===== config.mk =====
export PLATFORM = ihp-sg13g2
export DESIGN_NAME = car_move_sched
export DESIGN_NICKNAME = d
export VERILOG_FILES = /design/src/rtl/car_sched_pkg.sv /design/src/rtl/tick_divider.sv /design/src/rtl/car_move_sched.sv
export SDC_FILE = /design/constraint.sdc
export NUM_CORES = 1
export LEC_CHECK = 0
export ABC_AREA = 0
export BUFFER_PORTS_ARGS = -buffer_cell sg13g2_buf_1
export CORE_ASPECT_RATIO = 0.5
export CORE_MARGIN = 22
export CORE_UTILIZATION = 57
export DETAILED_ROUTE_END_ITERATION = 12
export PLACE_DENSITY = 0.76
export REMOVE_ABC_BUFFERS = 1
export SYNTH_ARGS = -nofsm -noshare
export SYNTH_HDL_FRONTEND = slang
export SYNTH_HIERARCHICAL = 1
export SYNTH_SLANG_ARGS = --single-unit

===== constraint.sdc =====
create_clock -name clk -period 2.5 [get_ports clk]
set_input_delay 0.125 -clock clk [delete_from_list [all_inputs] [get_ports clk]]
set_output_delay 0.125 -clock clk [all_outputs]
set_load 0.02 [all_outputs]

===== src/rtl/car_sched_pkg.sv =====
// Shared types and default geometry for the car movement scheduler.
package car_sched_pkg;

   localparam int unsigned CAR_W = 51;
   localparam int unsigned CAR_H = 30;
   localparam int unsigned MAX_X = 1279;
   localparam int unsigned MAX_Y = 799;

   typedef enum logic [1:0] {DirUp, DirDown, DirLeft, DirRight} dir_t;

   typedef enum logic [2:0] {StIdle, StSelect, StProbe, StWait, StCommit} sched_state_t;

endpackage


===== src/rtl/tick_divider.sv =====
// Free-running game-tick divider; tick_o is high in the cycle the counter wraps.
module tick_divider #(
   parameter int unsigned TICK_DIV = 262144
) (
   input  logic clk,
   input  logic rst,
   output logic tick_o
);

   localparam int unsigned CntW = (TICK_DIV > 1) ? $clog2(TICK_DIV) : 1;
   localparam logic [CntW-1:0] CntMax = CntW'(TICK_DIV - 1);

   logic [CntW-1:0] cnt_q;

   always_ff @(posedge clk) begin
      if (!rst) begin
         cnt_q <= '0;
      end else if (cnt_q == CntMax) begin
         cnt_q <= '0;
      end else begin
         cnt_q <= cnt_q + 1'b1;
      end
   end

   assign tick_o = (cnt_q == CntMax);

endmodule


===== src/rtl/car_move_sched.sv =====
// Round-robin car mover: each game tick visits every car once, probes the collision mask
// for its requested one-pixel step and commits the step if walkable and unobstructed.
module car_move_sched
   import car_sched_pkg::*;
#(
   parameter int unsigned N_CARS    = 2,
   parameter int unsigned TICK_DIV  = 262144,
   parameter int unsigned CAR_W     = car_sched_pkg::CAR_W,
   parameter int unsigned CAR_H     = car_sched_pkg::CAR_H,
   parameter int unsigned MAX_X     = car_sched_pkg::MAX_X,
   parameter int unsigned MAX_Y     = car_sched_pkg::MAX_Y,
   parameter int unsigned PROBE_LAT = 2,
   parameter logic [11*N_CARS-1:0] INIT_X = {11'd416, 11'd416},
   parameter logic [10*N_CARS-1:0] INIT_Y = {10'd256, 10'd192}
) (
   input  logic                   clk,
   input  logic                   rst,
   input  logic [4*N_CARS-1:0]    dir_req_i,
   input  logic                   walkable_i,
   output logic                   probe_valid_o,
   output logic [10:0]            probe_x_o,
   output logic [9:0]             probe_y_o,
   output logic [11*N_CARS-1:0]   pos_x_o,
   output logic [10*N_CARS-1:0]   pos_y_o,
   output logic                   tick_o,
   output logic                   busy_o,
   output logic                   overrun_o
);

   localparam int unsigned IdxW     = (N_CARS > 1) ? $clog2(N_CARS) : 1;
   localparam int unsigned WaitLast = (PROBE_LAT > 2) ? PROBE_LAT - 2 : 0;
   localparam int unsigned WaitW    = (WaitLast > 0) ? $clog2(WaitLast + 1) : 1;
   localparam logic [11:0] CarW12   = 12'(CAR_W);
   localparam logic [11:0] CarH12   = 12'(CAR_H);
   localparam logic [11:0] MaxX12   = 12'(MAX_X);
   localparam logic [11:0] MaxY12   = 12'(MAX_Y);

   sched_state_t      state_q;
   dir_t              dir_q, sel_dir;
   logic [IdxW-1:0]   cur_q, rr_q, visit_q, cur_nxt, rr_nxt;
   logic [WaitW-1:0]  wait_q;
   logic [10:0]       px_q [N_CARS];
   logic [9:0]        py_q [N_CARS];
   logic              probe_valid_q, overrun_q, tick;
   logic [10:0]       probe_x_q, sel_px;
   logic [9:0]        probe_y_q, sel_py;
   logic [3:0]        req;
   logic [11:0]       cx, cy, nx, ny, ox, oy;
   logic              sel_ok, hit, advance, last_visit;

   tick_divider #(
      .TICK_DIV (TICK_DIV)
   ) u_tick_divider (
      .clk    (clk),
      .rst    (rst),
      .tick_o (tick)
   );

   // Direction decode and legality for the car under SELECT, 12-bit so edges never wrap.
   always_comb begin
      req     = dir_req_i[{cur_q, 2'b00} +: 4];
      cx      = {1'b0, px_q[cur_q]};
      cy      = {2'b0, py_q[cur_q]};
      sel_ok  = 1'b0;
      sel_dir = DirUp;
      sel_px  = px_q[cur_q];
      sel_py  = py_q[cur_q];
      if (req[3]) begin
         sel_dir = DirUp;
         sel_ok  = (cy >= 12'd1);
         sel_py  = 10'(cy - 12'd1);
      end else if (req[2]) begin
         sel_dir = DirDown;
         sel_ok  = (cy + CarH12 <= MaxY12);
         sel_py  = 10'(cy + CarH12);
      end else if (req[1]) begin
         sel_dir = DirLeft;
         sel_ok  = (cx >= 12'd1);
         sel_px  = 11'(cx - 12'd1);
      end else if (req[0]) begin
         sel_dir = DirRight;
         sel_ok  = (cx + CarW12 <= MaxX12);
         sel_px  = 11'(cx + CarW12);
      end
   end

   // Candidate box after the step, tested against every other car's current box.
   always_comb begin
      nx  = cx;
      ny  = cy;
      ox  = '0;
      oy  = '0;
      hit = 1'b0;
      unique case (dir_q)
         DirUp:    ny = cy - 12'd1;
         DirDown:  ny = cy + 12'd1;
         DirLeft:  nx = cx - 12'd1;
         DirRight: nx = cx + 12'd1;
         default:  nx = cx;
      endcase
      for (int j = 0; j < N_CARS; j++) begin
         if (IdxW'(j) != cur_q) begin
            ox = {1'b0, px_q[j]};
            oy = {2'b0, py_q[j]};
            if ((nx < ox + CarW12) && (ox < nx + CarW12) &&
                (ny < oy + CarH12) && (oy < ny + CarH12)) begin
               hit = 1'b1;
            end
         end
      end
   end

   always_comb begin
      cur_nxt    = (cur_q == IdxW'(N_CARS - 1)) ? '0 : cur_q + 1'b1;
      rr_nxt     = (rr_q == IdxW'(N_CARS - 1)) ? '0 : rr_q + 1'b1;
      last_visit = (visit_q == IdxW'(N_CARS - 1));
      advance    = ((state_q == StSelect) && !sel_ok) || (state_q == StCommit);
   end

   always_ff @(posedge clk) begin
      if (!rst) begin
         state_q       <= StIdle;
         dir_q         <= DirUp;
         cur_q         <= '0;
         rr_q          <= '0;
         visit_q       <= '0;
         wait_q        <= '0;
         probe_valid_q <= 1'b0;
         probe_x_q     <= '0;
         probe_y_q     <= '0;
         overrun_q     <= 1'b0;
         for (int i = 0; i < N_CARS; i++) begin
            px_q[i] <= INIT_X[i*11 +: 11];
            py_q[i] <= INIT_Y[i*10 +: 10];
         end
      end else begin
         probe_valid_q <= 1'b0;
         if (tick && (state_q != StIdle)) begin
            overrun_q <= 1'b1;
         end
         unique case (state_q)
            StIdle: begin
               if (tick) begin
                  state_q <= StSelect;
                  cur_q   <= rr_q;
                  visit_q <= '0;
               end
            end
            StSelect: begin
               if (sel_ok) begin
                  state_q       <= StProbe;
                  dir_q         <= sel_dir;
                  probe_valid_q <= 1'b1;
                  probe_x_q     <= sel_px;
                  probe_y_q     <= sel_py;
               end
            end
            StProbe: begin
               state_q <= StWait;
               wait_q  <= '0;
            end
            StWait: begin
               if (wait_q == WaitW'(WaitLast)) begin
                  state_q <= StCommit;
               end else begin
                  wait_q <= wait_q + 1'b1;
               end
            end
            StCommit: begin
               if (walkable_i && !hit) begin
                  px_q[cur_q] <= nx[10:0];
                  py_q[cur_q] <= ny[9:0];
               end
            end
            default: state_q <= StIdle;
         endcase
         if (advance) begin
            if (last_visit) begin
               state_q <= StIdle;
               rr_q    <= rr_nxt;
            end else begin
               state_q <= StSelect;
               cur_q   <= cur_nxt;
               visit_q <= visit_q + 1'b1;
            end
         end
      end
   end

   always_comb begin
      for (int i = 0; i < N_CARS; i++) begin
         pos_x_o[i*11 +: 11] = px_q[i];
         pos_y_o[i*10 +: 10] = py_q[i];
      end
   end

   assign probe_valid_o = probe_valid_q;
   assign probe_x_o     = probe_x_q;
   assign probe_y_o     = probe_y_q;
   assign tick_o        = tick;
   assign busy_o        = (state_q != StIdle);
   assign overrun_o     = overrun_q;

endmodule


==> impl_results.md, run 1 <==
* Combinational power share at 0.021
* CTS Sinks at 92
* Initial DRC count at roughly 1100
* Number of distinct standard cells referenced by the synthesized netlist at 41
* Total power density per cell area at between 100 and 150 nW/um2
* Share of final-layout standard cells stronger than drive strength 1 at 0.0822
* Number of buffer cells added on primary ports at 77
* Fmax at 342 MHz
* PnR worst setup slack at -424 ps
* Post-DRT Antenna Nets at 0
* Count of boundary I/O pins at 78
* Worst-path clk slew at around 30 ps
* Part of the power in registers at 0.563
* Dominant cell type by area after synthesis: sg13g2_dfrbpq_1
* Synthesized area per cell at 12.8 um2
* Area enclosed by the die boundary at 51300 um2
* Cell-internal power at 2.96 mW
* Vias per cell at 6.36
* Skew-Pair Late Insertion Delay at 300 ps
* Top flip-flop cell by instance count after synthesis: sg13g2_dfrbpq_1
* Net Sw Power at 0.557 mW
* Largest stage delay on the critical path at 250 ps
* Top cell family by delay on the critical path: compound AO/OA/AOI/OAI gates
* Violations in the final reports: fanout limit, setup timing
* Total gr overflow at 0
* Fraction of the cycle the final worst path needs at 1.17
* Routed wire length at 51200 um
* Yosys warns at 4
* Minimum clock period at 2920 ps
* Setup repair after global routing missed its margin: yes
* Starting utilization of the core area at 0.584
* Hold Crit Class: input pin to register
* Taps Inserted at 0
* Relative slew slack at 0.822
* Cell types with the largest area share after synthesis: sg13g2_dfrbpq_1 (24%), sg13g2_mux2_1 (8.0%), sg13g2_nor2_1 (6.3%)
* Post-layout nets at slightly above 2000
* # setup viols final at 42
* Antenna violations before repair at 0
* Clock tree from TritonCTS: built
* Wire length of the first global-routing pass at 79200 um
* Cell with the biggest individual delay on the critical path: sg13g2_o21ai_1
* Post-synthesis cell area at 18600 um2
* Total Routing Usage GR at 0.130
* Placer Congestion at 0.536
* Placed Area at 22100 um2
* Cell at the root of the clock tree: sg13g2_buf_8
* Number of buffers created by CTS at 17
* Synth Register Bits at 92
* Die Wd at around 300 um
* Area of all placed cells without fillers at between 20000 and 25000 um2
* Switching power share of the total at 0.159
* Final Hold Viols at 0
* Vias after detailed routing at between 10000 and 15000
* Critical path startpoint category: register
* Height of the die at 172 um
* Count of max-cap constraint violations at 0
* Leakage power at slightly below 700 nW
* Final Util at 0.737
* Critical path start-end classification: register to register
* Instance count of the mapped netlist at between 1000 and 1500
* Diode count at 0
* Growth of design area from synthesis to finish at 26.3%
* Pin slew with the least headroom to its limit at 446 ps
* Worst-path fanout max at 8
* Kind of capture point of the worst setup path: register
* Critical path buffers and inverters at 5
* H-tree levels at 4
* Part of the Yosys area used for sequential elements at 0.243
* Worst hold-check slack at between 200 and 300 ps
* Maximum vdd drop at 0.00369 V
* Pin count of the biggest net entering global routing at 17
* Core outline area at 31800 um2
* Portion of total power attributed to the clock network at 0.416
* Detailed placer's ending HPWL at 40200 um
* Crit path DAT at 3110 ps
* Setup TNS after final layout at -15130 ps
* Number of slew-limit violations in the final report at 0
* Area share of the largest cell type after synthesis at 0.243
* Data required time at the worst endpoint at 2680 ps
* Cell Chain, Critical Path: buf_8, nand3b_1, o21ai_1, buf_2, a21o_1, a22oi_1, buf_1, a21o_1, nor4_2, a21oi_1, nor4_2, a21oi_1, o21ai_1, and4_1, a221oi_1, buf_2, buf_8, mux2_1
* Worst min-delay path startpoint: dir_req_i[3]
* Maximum buffer depth of the clock tree at 2
* Skew final at 5.36 ps
* Outcome: finished, violations left
* First-pass iteration count of the detailed router at 5
* Routed WL per cell at 25.5 um
* Max-fanout violation count at 1
* Count of unresolved DRC violations after routing at 0
* Vias in the first global route at 12013
* Site row count at 33
## per-stage QoR
stage	worst slack, ps	std cells	total power [mW]
floorplan	-2350	1388	2.04
global placement	-449	1953	2.07
detailed placement	-508	1953	2.07
CTS	-273	2003	3.53
global route	-585	2007	3.60
finish	-424	2007	3.51
## worst paths after layout
kind | depth (start not counted) | endpoint | slack [ps]
worst min register to register | 2 | overrun_o | 290
worst max-delay path | 18 | px_q[0][7] | -420
worst max register to register | 18 | px_q[0][7] | -420
worst min-delay path | 5 | dir_q[0] | 260
## final cells by class
class | count | area, um2
inverters | 53 | 288
clock buffers | 17 | 749
clock inverters | 4 | 21.8
multi-input cells | 1151 | 12200
repair buffers | 598 | 4960
flip-flops and latches | 92 | 4510
fillers | 1475 | 8350
tie cells | 92 | 668
## cell families (layout without fill, tap and decap cells)
family | count (synthesis) | after routing | synth area share
AND/OR/NAND/NOR | 656 | 656 | 0.324
AO/OA/AOI/OAI | 324 | 324 | 0.180
buffers and inverters | 209 | 672 | 0.102
flip-flops | 92 | 92 | 0.243
XOR/XNOR | 89 | 89 | 0.0696
multiplexers | 82 | 82 | 0.0802
other | 2 | 92 | 0.000782
## power by group through the flow
stage	Sequential, mW	Combinational, mW	Clock, mW
floorplan	2.00	0.0431	0
global placement	2.00	0.0693	0
detailed placement	2.00	0.0705	0
CTS	1.98	0.0708	1.49
global route	1.98	0.0837	1.54
finish	1.98	0.0751	1.46
## cells in the mapped netlist, drive strengths merged (40+ instances only)
| library cell | n |
|---|---|
| nand3 | 51 |
| mux2 | 82 |
| buf | 156 |
| nor2 | 174 |
| a21oi | 116 |
| a22oi | 43 |
| nand4 | 40 |
| nand2 | 92 |
| xnor2 | 70 |
| nor3 | 43 |
| o21ai | 99 |
| and2 | 67 |
| dfrbpq | 92 |
| inv | 53 |
## worst min-delay path: stages
cell	delay, ps
sg13g2_buf_1	80
sg13g2_a21o_1	170
sg13g2_nor3_1	70
sg13g2_a21oi_1	50
sg13g2_nor2_1	30
## state kept, by name (all words and copies together), names as in the netlist, named ones only
register / flops
px_q: 22
py_q: 20
u_tick_divider/cnt_q: 18
probe_x_o: 11
probe_y_o: 10
state_q: 3
dir_q: 2
cur_q: 1
last_visit: 1
overrun_o: 1
probe_valid_o: 1
rr_q: 1
## cell usage in the layout (no fill, tap or decap), types with 66 or more instances in the layout
master             n
sg13g2_and2_1     66
sg13g2_buf_2      71
sg13g2_o21ai_1    99
sg13g2_tiehi      92
sg13g2_xnor2_1    70
sg13g2_mux2_1     79
sg13g2_nand2_1    90
sg13g2_nor2_1    159
sg13g2_buf_1     501
sg13g2_dfrbpq_1   88
sg13g2_a21oi_1   107
## layer usage
| metal | global-route usage | wire, um | vias up |
|---|---|---|---|
| Metal5 | 0 | 181 | - |
| Metal4 | 0.0148 | 5180 | 36 |
| Metal3 | 0.192 | 21300 | 866 |
| Metal2 | 0.331 | 24600 | 5709 |
| Metal1 | - | - | 6153 |
## what timing repair did
action | CTS | global route
pin swaps | 35 | 11
gates resized for setup | 49 | 11
hold buffers | 0 | 0
endpoints found under the hold margin | 0 | 0
endpoints found under the setup margin | 42 | 42
setup buffers | 29 | 6
Note: power is estimated with default switching activity, not from simulation.
==> inputs of run 2 (changes only) <==
Settings changed: CORE_UTILIZATION 57 to 54, PLACE_DENSITY 0.76 to 0.72, SKIP_LAST_GASP set to 1.
==> impl_results.md, run 2 (synthesis gave the netlist of run 1 again) <==
* Footprint of the flip-flops and latches at between 4000 and 5000 um2
* Area enclosed by the die boundary at 53600 um2
* Pin count of the biggest net entering global routing at 17
* Hold Crit Class: input pin to register
* Data required time at the worst endpoint at 2680 ps
* Clock tree from TritonCTS: built
* Crit path DAT at 3140 ps
* Flop2flop setup slack at -460 ps
* Cell with the biggest individual delay on the critical path: sg13g2_dfrbpq_2
* Relative slew slack at 0.820
* Area of combinational cells with multiple inputs at 12300 um2
* Wire length of the first global-routing pass at 80000 um
* Commonest cells after routing, fill and taps aside: sg13g2_buf_1 (539), sg13g2_nor2_1 (158), sg13g2_a21oi_1 (106)
* Fmax at 338 MHz
* Critical path buffers and inverters at 8
* Initial DRC count at 1280
* PnR worst setup slack at -460 ps
* Area of all placed cells without fillers at 23900 um2
* Count of max-cap constraint violations at 0
* Post-route non-filler standard cell count at between 2000 and 2500
* CTS Sinks at 92
* Antenna violations before repair at 0
* Top cell family by delay on the critical path: compound AO/OA/AOI/OAI gates
* Taps Inserted at 0
* Filler cells at 1660
* Core outline area at 33700 um2
* Diode count at 0
* PnR Total Power at roughly 3.5 mW
* Detailed placer's ending HPWL at 40200 um
* Vias after detailed routing at 12992
* Number of buffers inserted by hold repair at cts at 0
* Total Routing Usage GR at 0.123
* Post-layout nets at 2059
* Outcome: finished, violations left
* Setup repair after global routing missed its margin: yes
* Post-route Metal2 wirelength at roughly 24000 um
* Final Hold Viols at 0
* Total gr overflow at 0
* Kind of capture point of the worst setup path: register
* Metal4 layer wire length in the routed design at 5380 um
* Starting utilization of the core area at 0.551
* Pin slew with the least headroom to its limit at 452 ps
* H-tree levels at 4
* Largest regs: px_q x22, py_q x20, u_tick_divider/cnt_q x18
* Site row count at 34
* Die Wd at 306 um
* Placed insts at approximately 2000
* Fraction of the cycle the final worst path needs at 1.18
* Cell at the root of the clock tree: sg13g2_buf_8
* Height of the die at 175 um
* Total power density per cell area at between 100 and 150 nW/um2
* Maximum vdd drop at 0.00972 V
* Critical path startpoint category: register
* First-pass iteration count of the detailed router at 5
* Minimum clock period at 2960 ps
* Placed Area at 22200 um2
* Register with the most flip-flops: px_q
* Max-fanout violation count at 1
* Critical path start-end classification: register to register
* Worst-path fanout max at 8
* Placer Congestion at 0.560
* Max reg flops at 22
* Routed WL per cell at between 20 and 30 um
* Maximum buffer depth of the clock tree at 2
* Skew-Pair Late Insertion Delay at 300 ps
* Count of unresolved DRC violations after routing at 0
* Cell Chain, Critical Path: buf_8, nand3b_1, o21ai_1, buf_2, a22oi_1, xnor2_1, a221oi_1, buf_2, buf_8, buf_8, nand2_1, a21oi_1, buf_2, o21ai_1, nand4_1, and4_1, o21ai_1, a221oi_1, buf_2, buf_8, mux2_1
* Worst slack after detailed placement at -476 ps
* Largest stage delay on the critical path at 200 ps
* Count of boundary I/O pins at 78
* Most frequent standard cell in the layout excluding fill and tap cells: sg13g2_buf_1
* Number of buffer cells added on primary ports at slightly below 80
* Share of final-layout standard cells stronger than drive strength 1 at 0.0888
* Routed wire length at slightly above 50000 um
* Violations in the final reports: fanout limit, setup timing
* Post-DRT Antenna Nets at 0
* Highest signal layer in the routed design: Metal5
* # setup viols final at 42
* Vias per cell at 6.34
* Length of routed Metal3 wiring at 21600 um
* Vias in the first global route at around 12000
* Number of buffers created by CTS at 17
* Worst-path clk slew at 30 ps
* Leakage power at 761 nW
* Growth of design area from synthesis to finish at 28.7%
* Number of slew-limit violations in the final report at 0
* Skew final at 4.96 ps
-- run 2: area by class of cell --
class	instances	share of cell area
clock inverters	4	0.000911
tie cells	92	0.0279
repair buffers	641	0.225
inverters	53	0.0122
clock buffers	17	0.0314
multi-input cells	1151	0.513
flip-flops and latches	92	0.189
-- run 2: where the power goes --
group | total, mW | switching [mW] | internal (mW)
clock network | 1.46 | 0.494 | 0.963
registers | 1.98 | 0.00271 | 1.98
logic | 0.0742 | 0.0566 | 0.0174
-- run 2: worst register-to-register path, stage delays in order, from the launching register on --
cell and delay (ps):
sg13g2_dfrbpq_2 200, sg13g2_buf_8 100, sg13g2_nand3b_1 140, sg13g2_o21ai_1 180, sg13g2_buf_2 140, sg13g2_a22oi_1 100
sg13g2_xnor2_1 140, sg13g2_a221oi_1 170, sg13g2_buf_2 140, sg13g2_buf_8 80, sg13g2_buf_8 70, sg13g2_nand2_1 70
sg13g2_a21oi_1 180, sg13g2_buf_2 140, sg13g2_o21ai_1 70, sg13g2_nand4_1 60, sg13g2_and4_1 170, sg13g2_o21ai_1 90
sg13g2_a221oi_1 180, sg13g2_buf_2 150, sg13g2_buf_8 110, sg13g2_mux2_1 160
-- run 2: final timing paths --
| check | startpoint | endpoint | depth (start not counted) |
|---|---|---|---|
| worst max-delay path | register | px_q[0][5] | 21 |
| worst min-delay path | dir_req_i[3] | dir_q[0] | 5 |
| worst max register to register | register | px_q[0][5] | 21 |
| worst min register to register | overrun_o | overrun_o | 2 |
-- run 2: timing repair --
item	4_1_cts	5_1_grt
setup buffers	47	14
pin swaps	66	27
gates resized for setup	67	16
setup endpoints to repair	42	51
-- run 2: routing by layer --
metal / GRT usage / vias to the layer above
Metal5: 0 / -
Metal4: 0.00612 / 21
Metal3: 0.188 / 969
Metal2: 0.314 / 5770
Metal1: - / 6232
-- run 2: per-stage QoR --
| stage | TNS, ps | util | hold slack [ps] |
|---|---|---|---|
| after floorplan | -103980 | - | 210 |
| after global placement | -12370 | 0.659 | 272 |
| after detailed placement | -16720 | 0.659 | 279 |
| after CTS | -9220 | 0.704 | 226 |
| after global routing | -25720 | 0.709 | 261 |
| final | -17350 | 0.709 | 249 |
==> inputs of run 3 (changes only) <==
Settings changed: REMOVE_ABC_BUFFERS 1 to unset.
==> impl_results.md, run 3 (synthesis gave the netlist of run 1 again) <==
* Outcome: finished, violations left
* Violations in the final reports: fanout limit, setup timing
* Count of max-cap constraint violations at 0
* Number of buffers created by CTS at 17
* # setup viols final at 42
* Area enclosed by the die boundary at 53600 um2
* Number of buffers inserted by hold repair at cts at 0
* Placed insts at 1941
* Commonest cells after routing, fill and taps aside: sg13g2_buf_1 (523), sg13g2_nor2_1 (159), sg13g2_a21oi_1 (110)
* Antenna violations before repair at 0
* Filler cells at 1686
* Starting utilization of the core area at 0.551
* Maximum buffer depth of the clock tree at 2
* Total gr overflow at 0
* CTS Sinks at 92
* Diode count at 0
* Crit path DAT at 3050 ps
* Critical path start-end classification: register to register
* Worst-path clk slew at 30 ps
* Pin count of the biggest net entering global routing at 17
* First-pass iteration count of the detailed router at 5
* Count of boundary I/O pins at 78
* Net Sw Power at 0.587 mW
* Share of final-layout standard cells stronger than drive strength 1 at 0.0853
* Die Wd at just over 300 um
* Taps Inserted at 0
* Kind of capture point of the worst setup path: register
* Minimum clock period at 2870 ps
* Core outline area at 33700 um2
* Post-DRT Antenna Nets at 0
* Routed WL per cell at approximately 26 um
* Site row count at 34
* Register with the most flip-flops: px_q
* Relative slew slack at 0.777
* Switching power share of the total at 0.163
* Detailed placer's ending HPWL at 41200 um
* Area of combinational cells with multiple inputs at 12200 um2
* Portion of total power attributed to the clock network at 0.429
* Fmax at 349 MHz
* Skew-Pair Late Insertion Delay at 310 ps
* Routed wire length at 52000 um
* Total power density per cell area at about 150 nW/um2
* Cell depth of the worst flop-to-flop path at 18
* Most frequent standard cell in the layout excluding fill and tap cells: sg13g2_buf_1
* Largest regs: px_q x22, py_q x20, u_tick_divider/cnt_q x18
* Setup repair after global routing missed its margin: yes
* Hold Path Depth at 3
* PnR worst setup slack at -366 ps
* Fraction of the cycle the final worst path needs at 1.15
* Worst-path fanout max at 7
* Vias in the first global route at 12000
* Footprint of the flip-flops and latches at 4520 um2
* Height of the die at 175 um
* Max reg flops at 22
* Count of unresolved DRC violations after routing at 0
* Skew final at about 9.6 ps
* Critical path startpoint category: register
* Number of buffer cells added on primary ports at 77
* Initial DRC count at 1133
* Max-fanout violation count at 1
* Combinational power share at 0.021
* Cell at the root of the clock tree: sg13g2_buf_8
* Clock tree from TritonCTS: built
* Final Hold Viols at 0
* Worst slack after detailed placement at -529 ps
* Hold Crit Class: input pin to register
* Part of the power in registers at 0.550
* Vias per cell at around 6.4
* Pin slew with the least headroom to its limit at 560 ps
* Total Routing Usage GR at 0.123
* Post-route non-filler standard cell count at 2029
* Maximum vdd drop at around 0.0027 V
* Data required time at the worst endpoint at 2690 ps
* Growth of design area from synthesis to finish at 27.6%
* Leakage power at 767 nW
* Placer Congestion at about 0.57
* Worst min-delay path startpoint: rst
* Wire length of the first global-routing pass at 79800 um
* Post-layout nets at a little over 2000
* Number of slew-limit violations in the final report at 0
* Vias after detailed routing at 12982
* Cell-internal power at 3.01 mW
* H-tree levels at 4
-- run 3: cell count changes in the layout (fill, tap and decap cells not counted), moves of 2 or more --
cell | previous run | this run
sg13g2_and2_2 | 1 | 4
sg13g2_buf_2 | 67 | 61
sg13g2_buf_4 | 3 | 10
sg13g2_a21oi_1 | 106 | 110
sg13g2_buf_1 | 539 | 523
sg13g2_nand2_1 | 87 | 89
sg13g2_buf_8 | 30 | 23
sg13g2_a21oi_2 | 10 | 6
sg13g2_and2_1 | 66 | 63
sg13g2_nand2_2 | 5 | 3
-- run 3: area by class of cell --
type                            count  area share
Sequential cell                    92       0.191
Timing Repair Buffer              609       0.216
Clock inverter                      4    0.000920
Clock buffer                       28      0.0350
Inverter                           53      0.0123
Tie cell                           92      0.0282
Multi-Input combinational cell   1151       0.517
-- run 3: power groups by stage --
| stage | clock, mW | sequential [mW] | combinational (mW) |
|---|---|---|---|
| after floorplan | 0 | 2.00 | 0.0505 |
| after global placement | 0 | 2.00 | 0.0701 |
| after detailed placement | 0 | 2.00 | 0.0729 |
| after CTS | 1.56 | 1.98 | 0.0732 |
| after global routing | 1.61 | 1.98 | 0.0859 |
| final | 1.54 | 1.98 | 0.0769 |
-- run 3: final timing paths --
| kind | end | slack (ps) |
|---|---|---|
| setup / recovery | px_q[1][6] | -370 |
| hold / removal | state_q[0] | 80 |
| setup reg to reg | px_q[1][6] | -370 |
| hold reg to reg | overrun_o | 280 |
-- run 3: per-layer routing --
layer   vias up  global-route usage  wire (um)
Metal1     6202                   -          -
Metal2     5775               0.310      24600
Metal3      971               0.189      21600
Metal4       34             0.00741       5360
Metal5        -             0.00115        378
-- run 3: what timing repair did --
| action | 4_1_cts | 5_1_grt |
|---|---|---|
| setup buffers | 41 | 20 |
| gates resized for setup | 41 | 35 |
| pin swaps | 43 | 33 |
| endpoints found under the setup margin | 42 | 68 |
-- run 3: worst max-delay path: stages, from the launching register on --
cell and delay, ps:
sg13g2_dfrbpq_2 200, sg13g2_buf_8 110, sg13g2_mux2_2 230, sg13g2_buf_1 100, sg13g2_and3_1 90, sg13g2_o21ai_1 180, sg13g2_buf_1 130, sg13g2_nand2_1 70
sg13g2_a221oi_1 240, sg13g2_nand4_1 170, sg13g2_nand4_1 90, sg13g2_nor2b_1 110, sg13g2_o21ai_1 130, sg13g2_a221oi_1 250, sg13g2_a21oi_2 70, sg13g2_buf_1 90
sg13g2_a21oi_2 180, sg13g2_buf_8 150, sg13g2_mux2_1 160
-- run 3: stage by stage --
step / utilization / hold slack, ps / power [mW] / instance area (um2) / setup TNS (ps)
6_report: 0.703 / 79.6 / 3.60 / 23700 / -14710
3_3_place_gp: 0.653 / 271 / 2.07 / 22000 / -10660
4_1_cts: 0.696 / 49.5 / 3.61 / 23400 / -8190
3_5_place_dp: 0.654 / 279 / 2.07 / 22000 / -19780
2_1_floorplan: - / 275 / 2.05 / 19300 / -3470
5_1_grt: 0.703 / 62.9 / 3.68 / 23700 / -20270
